<file path="src/rtl/pa_mem_arbiter_pkg.sv">
// Shared types and constants for the memory-port arbiter: request/response
// structs, default sizing and the fixed requester port assignment.
package pa_mem_arbiter_pkg;

  localparam int PHY_ADDR_LEN        = 32;
  localparam int XLEN                = 32;
  localparam int MEM_NUM_PORTS       = 3;
  localparam int MEM_MAX_OUTSTANDING = 4;

  localparam int MEM_PORT_IF  = 0;
  localparam int MEM_PORT_MRD = 1;
  localparam int MEM_PORT_MWR = 2;

  typedef struct packed {
    logic                    valid;
    logic                    we;
    logic [PHY_ADDR_LEN-1:0] addr;
    logic [XLEN-1:0]         wdata;
  } mem_req_t;

  typedef struct packed {
    logic            valid;
    logic [XLEN-1:0] data;
  } mem_resp_t;

  // Single-step modulo for values known to be below 2*n.
  function automatic int unsigned rr_wrap(input int unsigned v, input int unsigned n);
    return (v >= n) ? (v - n) : v;
  endfunction

endpackage

</file>
<file path="src/rtl/pa_id_fifo.sv">
// Small FIFO holding the issuing-port index of each in-flight memory request,
// so in-order responses can be steered back to the right requester.
module pa_id_fifo #(
  parameter int WIDTH = 2,
  parameter int DEPTH = 4
) (
  input  logic             clk,
  input  logic             rst_n,
  input  logic             push,
  input  logic [WIDTH-1:0] push_data,
  input  logic             pop,
  output logic             full,
  output logic             empty,
  output logic [WIDTH-1:0] head
);

  localparam int PTR_W = $clog2(DEPTH);
  localparam int CNT_W = PTR_W + 1;

  logic [WIDTH-1:0] mem_q [DEPTH];
  logic [PTR_W-1:0] wr_ptr_q, wr_ptr_d;
  logic [PTR_W-1:0] rd_ptr_q, rd_ptr_d;
  logic [CNT_W-1:0] count_q, count_d;
  logic             do_push, do_pop;

  assign full    = (count_q == CNT_W'(DEPTH));
  assign empty   = (count_q == '0);
  assign head    = mem_q[rd_ptr_q];
  assign do_push = push && !full;
  assign do_pop  = pop && !empty;

  // Pointers wrap naturally because DEPTH is a power of two.
  always_comb begin
    wr_ptr_d = wr_ptr_q;
    rd_ptr_d = rd_ptr_q;
    count_d  = count_q;
    if (do_push) wr_ptr_d = wr_ptr_q + 1'b1;
    if (do_pop)  rd_ptr_d = rd_ptr_q + 1'b1;
    count_d = count_q + CNT_W'(do_push) - CNT_W'(do_pop);
  end

  always_ff @(posedge clk or negedge rst_n) begin
    if (!rst_n) begin
      wr_ptr_q <= '0;
      rd_ptr_q <= '0;
      count_q  <= '0;
    end else begin
      wr_ptr_q <= wr_ptr_d;
      rd_ptr_q <= rd_ptr_d;
      count_q  <= count_d;
    end
  end

  always_ff @(posedge clk) begin
    if (do_push) mem_q[wr_ptr_q] <= push_data;
  end

endmodule

</file>
<file path="src/rtl/pa_mem_arbiter.sv">
// Round-robin arbiter merging NUM_PORTS requesters onto one in-order memory
// port; response routing comes from an ID FIFO of issuing-port indices.
module pa_mem_arbiter
  import pa_mem_arbiter_pkg::*;
#(
  parameter int NUM_PORTS       = MEM_NUM_PORTS,
  parameter int MAX_OUTSTANDING = MEM_MAX_OUTSTANDING,
  parameter int ADDR_W          = PHY_ADDR_LEN,
  parameter int DATA_W          = XLEN
) (
  input  logic                              clk,
  input  logic                              rst_n,
  input  logic [NUM_PORTS-1:0]              req_valid,
  output logic [NUM_PORTS-1:0]              req_ready,
  input  logic [NUM_PORTS-1:0]              req_we,
  input  logic [NUM_PORTS-1:0][ADDR_W-1:0]  req_addr,
  input  logic [NUM_PORTS-1:0][DATA_W-1:0]  req_wdata,
  output logic [NUM_PORTS-1:0]              resp_valid,
  output logic [DATA_W-1:0]                 resp_data,
  output logic                              mem_req_valid,
  input  logic                              mem_req_ready,
  output logic                              mem_req_we,
  output logic [ADDR_W-1:0]                 mem_req_addr,
  output logic [DATA_W-1:0]                 mem_req_wdata,
  input  logic                              mem_resp_valid,
  input  logic [DATA_W-1:0]                 mem_resp_data,
  output logic                              err
);

  localparam int IDX_W = (NUM_PORTS > 1) ? $clog2(NUM_PORTS) : 1;

  logic [IDX_W-1:0] rr_ptr_q, rr_ptr_d;
  logic [IDX_W-1:0] cand;
  logic [IDX_W-1:0] head;
  logic             any_valid;
  logic             fifo_full, fifo_empty;
  logic             fire, pop;
  logic             err_q, err_d;

  // Candidate: first valid port scanning upward from rr_ptr with wrap.
  always_comb begin
    cand      = rr_ptr_q;
    any_valid = 1'b0;
    for (int i = 0; i < NUM_PORTS; i++) begin
      logic [IDX_W-1:0] idx;
      idx = IDX_W'(rr_wrap(32'(rr_ptr_q) + 32'(i), 32'(NUM_PORTS)));
      if (!any_valid && req_valid[idx]) begin
        cand      = idx;
        any_valid = 1'b1;
      end
    end
  end

  // Outputs are gated with rst_n so they drop the instant reset asserts.
  assign mem_req_valid = rst_n && any_valid && !fifo_full;
  assign mem_req_we    = req_we[cand];
  assign mem_req_addr  = req_addr[cand];
  assign mem_req_wdata = req_wdata[cand];
  assign fire          = mem_req_valid && mem_req_ready;
  assign pop           = rst_n && mem_resp_valid && !fifo_empty;
  assign resp_data     = mem_resp_data;
  assign err           = err_q;

  always_comb begin
    req_ready  = '0;
    resp_valid = '0;
    for (int p = 0; p < NUM_PORTS; p++) begin
      req_ready[p]  = fire && (cand == IDX_W'(p));
      resp_valid[p] = pop && (head == IDX_W'(p));
    end
  end

  always_comb begin
    rr_ptr_d = rr_ptr_q;
    err_d    = err_q;
    if (fire) rr_ptr_d = IDX_W'(rr_wrap(32'(cand) + 32'd1, 32'(NUM_PORTS)));
    if (mem_resp_valid && fifo_empty) err_d = 1'b1;
  end

  always_ff @(posedge clk or negedge rst_n) begin
    if (!rst_n) begin
      rr_ptr_q <= '0;
      err_q    <= 1'b0;
    end else begin
      rr_ptr_q <= rr_ptr_d;
      err_q    <= err_d;
    end
  end

  pa_id_fifo #(
    .WIDTH (IDX_W),
    .DEPTH (MAX_OUTSTANDING)
  ) u_id_fifo (
    .clk       (clk),
    .rst_n     (rst_n),
    .push      (fire),
    .push_data (cand),
    .pop       (pop),
    .full      (fifo_full),
    .empty     (fifo_empty),
    .head      (head)
  );

endmodule

</file>
<file path="config.mk">
export PLATFORM = asap7
export DESIGN_NAME = pa_mem_arbiter
export DESIGN_NICKNAME = d
export VERILOG_FILES = /design/src/rtl/pa_mem_arbiter_pkg.sv /design/src/rtl/pa_id_fifo.sv /design/src/rtl/pa_mem_arbiter.sv
export SDC_FILE = /design/constraint.sdc
export NUM_CORES = 1
export LEC_CHECK = 0
export BUFFER_PORTS_ARGS = -buffer_cell BUFx2_ASAP7_75t_R
export CORE_ASPECT_RATIO = 1.75
export CORE_MARGIN = 1
export CORE_UTILIZATION = 38
export CORNER = BC
export CTS_BUF_LIST = BUFx8_ASAP7_75t_R BUFx16f_ASAP7_75t_R
export DETAILED_ROUTE_END_ITERATION = 10
export PLACE_DENSITY = 0.9
export SYNTH_ARGS = -nofsm -noshare
export SYNTH_HDL_FRONTEND = slang
export SYNTH_SLANG_ARGS = --single-unit
</file>
<file path="constraint.sdc">
# times in ps, capacitances in fF
create_clock -name clk -period 250 [get_ports clk]
set_input_delay 50 -clock clk [delete_from_list [all_inputs] [get_ports clk]]
set_output_delay 50 -clock clk [all_outputs]
set_load 1 [all_outputs]
</file>
==> results.tsv <==
metric	value	unit
final_nets	861	
max-vdd-ir-drop	0.00598	V
timing.critical_path.fanout_max	23	
layout.cells.non_filler	725	
violations	setup timing	
design.core.area	106	um2
pwr-share-seq	14.4	%
power_leakage	0.0391	uW
die-area	156	um2
yosys_warnings	1	
globalRoute.busiestLayer	M3	
numPortBuffers	274	
mappedNetlistArea	41.4	um2
synth-seq-area-share	14.8	%
dieWidth	9.89	um
run_status	finished, violations left	
skew	1.66	ps
layout.cells.most_common	BUFx2_ASAP7_75t_R	
grt_util_m4	4.46	%
pwr-share-comb	80.4	%
drive_gt1_share	63.2	%
worst-setup-path-type	flip-flop to output pin	
grt-ovfl-total	0	
critPathLaunchType	flip-flop	
setup_viol_count_final	68	
clock_latency	34	ps
cts_buffers	3	
via_count	5063	
tightest_slew	59.0	ps
synth_cell_type_count	30	
critical_path.endpoint_type	output pin	
setup_slack	-42.3	ps
clock_power_share	5.2	%
top_level_pins	339	
cts_buffer_depth	2	
grt.m2_usage	22.8	%
switching_share	38.3	%
gp_congestion	0.599	
drc	0	
number_of_max_slew_violations_in_the_final_report	0	
synth_area_leaders	AO22x2_ASAP7_75t_R, AND3x1_ASAP7_75t_R, AO21x1_ASAP7_75t_R	
htree_num_levels	1	
overall_routing_resource_usage	12.7	%
cts_root_buf	BUFx8_ASAP7_75t_R	
syn_inst	371	
rsz0062_at_grt	yes	
net-switching-power	681	uW
detailedPlacementHpwl	1340	um
final_worst_path_period_need	292	ps
powerDensity	27400	mW/mm2
fin_hold_ws	11.5	ps
timing.slew.headroom	81.6	%
slowest_stage	DFFASRHQNx1_ASAP7_75t_R	
critPathMaxStageDelay	51	ps
timing.max_cap.violations	0	
first_global_vias	4862	
die_span_y	15.8	um
layout_common_cells	BUFx2_ASAP7_75t_R, AND3x1_ASAP7_75t_R, AO21x1_ASAP7_75t_R, BUFx3_ASAP7_75t_R, AO22x2_ASAP7_75t_R	
global_route.usage.m3	26.9	%
clock.fmax	3.42	GHz
avgRoutedWirePerCell	2.36	um
worst_ep_arrival_time	242	ps
grt_max_degree	28	
worstPathRequired	200	ps
route.antenna.remaining_nets	0	
initial_utilization	39.2	%
hold_path_class	primary input to asynchronous set/reset pin	
drt_wl_total	1710	um
final_min_period_over_clock_period	117	%
number_of_antenna_diodes	0	
ctsHoldBuffers	0	
report.final.hold_viol_count	0	
dr.pass1.iters	4	
cp_cell_sequence	OR3x1 -> OA31x2 -> BUFx6f -> BUFx12f -> AND3x1 -> AO21x1 -> AO22x1 -> BUFx3	
via_per_inst	6.98	
floorplan.rows	50	
syn-mean-instance-area	0.112	um2
area_fraction_of_the_dominant_cell_type_after_synthesis	15.5	%
flow.area_growth_from_synthesis	56.7	%
power_report.internal_total	1100	uW
path_clk_slew	11	ps
cts.sinks	18	
tritoncts_clock_tree	built	
yosys.area.top_type	AO22x2_ASAP7_75t_R	
grt_pass1_wl	2520	um
ffs_latches_synth	18	
cell_total_after_placement	705	
drt_iter0_markers	144	
logic make-up (layout without fill, tap and decap cells):
family	count (synthesis)	count (layout)	synth area share [%]
flops	18	18	14.8
xor+xnor	7	7	2.71
fa+ha+maj	1	1	0.493
simple gates	103	103	22.4
compound gates	157	157	43.5
other cells	1	10	0.106
buf+inv	84	329	16.0
power by group through the flow:
stage / Clock (uW) / Sequential, uW / Combinational (uW)
2_1_floorplan: 0 / 247 / 929
3_3_place_gp: 0 / 265 / 1240
3_5_place_dp: 0 / 268 / 1260
4_1_cts: 92.7 / 265 / 1390
5_1_grt: 96.0 / 260 / 1480
6_report: 92.1 / 256 / 1430
Yosys cell counts (all sizes together):
master	number
AND3	73
BUF	71
AO21	70
AO22	65
INV	13
DFFASRHQN	10
NAND2	10
AOI21	9
AND2	8
DFFHQN	8
OA211	7
XNOR2	6
NOR2	5
AND4	3
OA21	3
OR3	3
OA31	2
FA	1
NAND3	1
OAI21	1
TIEHI	1
XOR2	1
final timing paths:
path	start	endpoint	slack, ps	cells past startpoint
worst max-delay path	rr_ptr_q[0]	mem_req_wdata[19]	-42	8
worst min-delay path	rst_n	u_id_fifo.count_q[2]	12	1
worst max register to register	u_id_fifo.count_q[1]	u_id_fifo.count_q[2]	21	8
worst min register to register	u_id_fifo.mem_q[2][1]	u_id_fifo.mem_q[2][1]	37	1
max in group asynchronous	rst_n	u_id_fifo.rd_ptr_q[0]	204	2
min in group clk	mem_resp_valid	err	33	2
flip-flops by register name, summed over array words and instances (netlist names):
| signal | cells |
|---|---|
| u_id_fifo.count_q | 3 |
| u_id_fifo.mem_q | 8 |
| rr_ptr_q | 2 |
| u_id_fifo.wr_ptr_q | 2 |
| err | 1 |
| u_id_fifo.rd_ptr_q | 2 |
layer usage:
metal | up-vias | wire length [um]
M6 | 0 | 0
M7 | - | 0
M2 | 2469 | 456
M1 | 1837 | -
M5 | 2 | 197
M4 | 225 | 253
M3 | 530 | 801
metrics by stage:
step | setup WS [ps] | area [um2] | utilization (%) | power [uW] | setup TNS, ps
finish | -42.3 | 64.9 | 61.4 | 1780 | -2550
global route | -47.5 | 64.9 | 61.4 | 1840 | -3024
CTS | -39.0 | 64.5 | 61.0 | 1750 | -2502
detailed placement | -13.3 | 61.1 | 57.8 | 1520 | -712
global placement | -10.5 | 61.1 | 57.8 | 1500 | -532
floorplan | 10.6 | 41.8 | - | 1180 | 0
layout make-up:
cell class | count | area, um2
inverters | 13 | 0.569
fillers | 566 | 40.8
tie cells | 10 | 0.437
well taps | 100 | 2.92
clock inverters | 1 | 0.0437
flip-flops and latches | 18 | 6.12
clock buffers | 3 | 0.525
multi-input cells | 268 | 28.7
repair buffers | 312 | 25.6
worst max-delay path, delay by kind of cell, from the launching register on:
kind	cells	cell delay, ps
buf+inv	3	45
compound gates	3	66
simple gates	2	39
flops	1	51
repair_timing:
action                                 CTS  global route
gates cloned                             8             0
resized for setup                       56            11
setup buffers                            6             2
endpoints found under the hold margin    0             0
pin swaps                                9             6
setup endpoints to repair               68            70
Note: power is estimated with default switching activity, not from simulation.
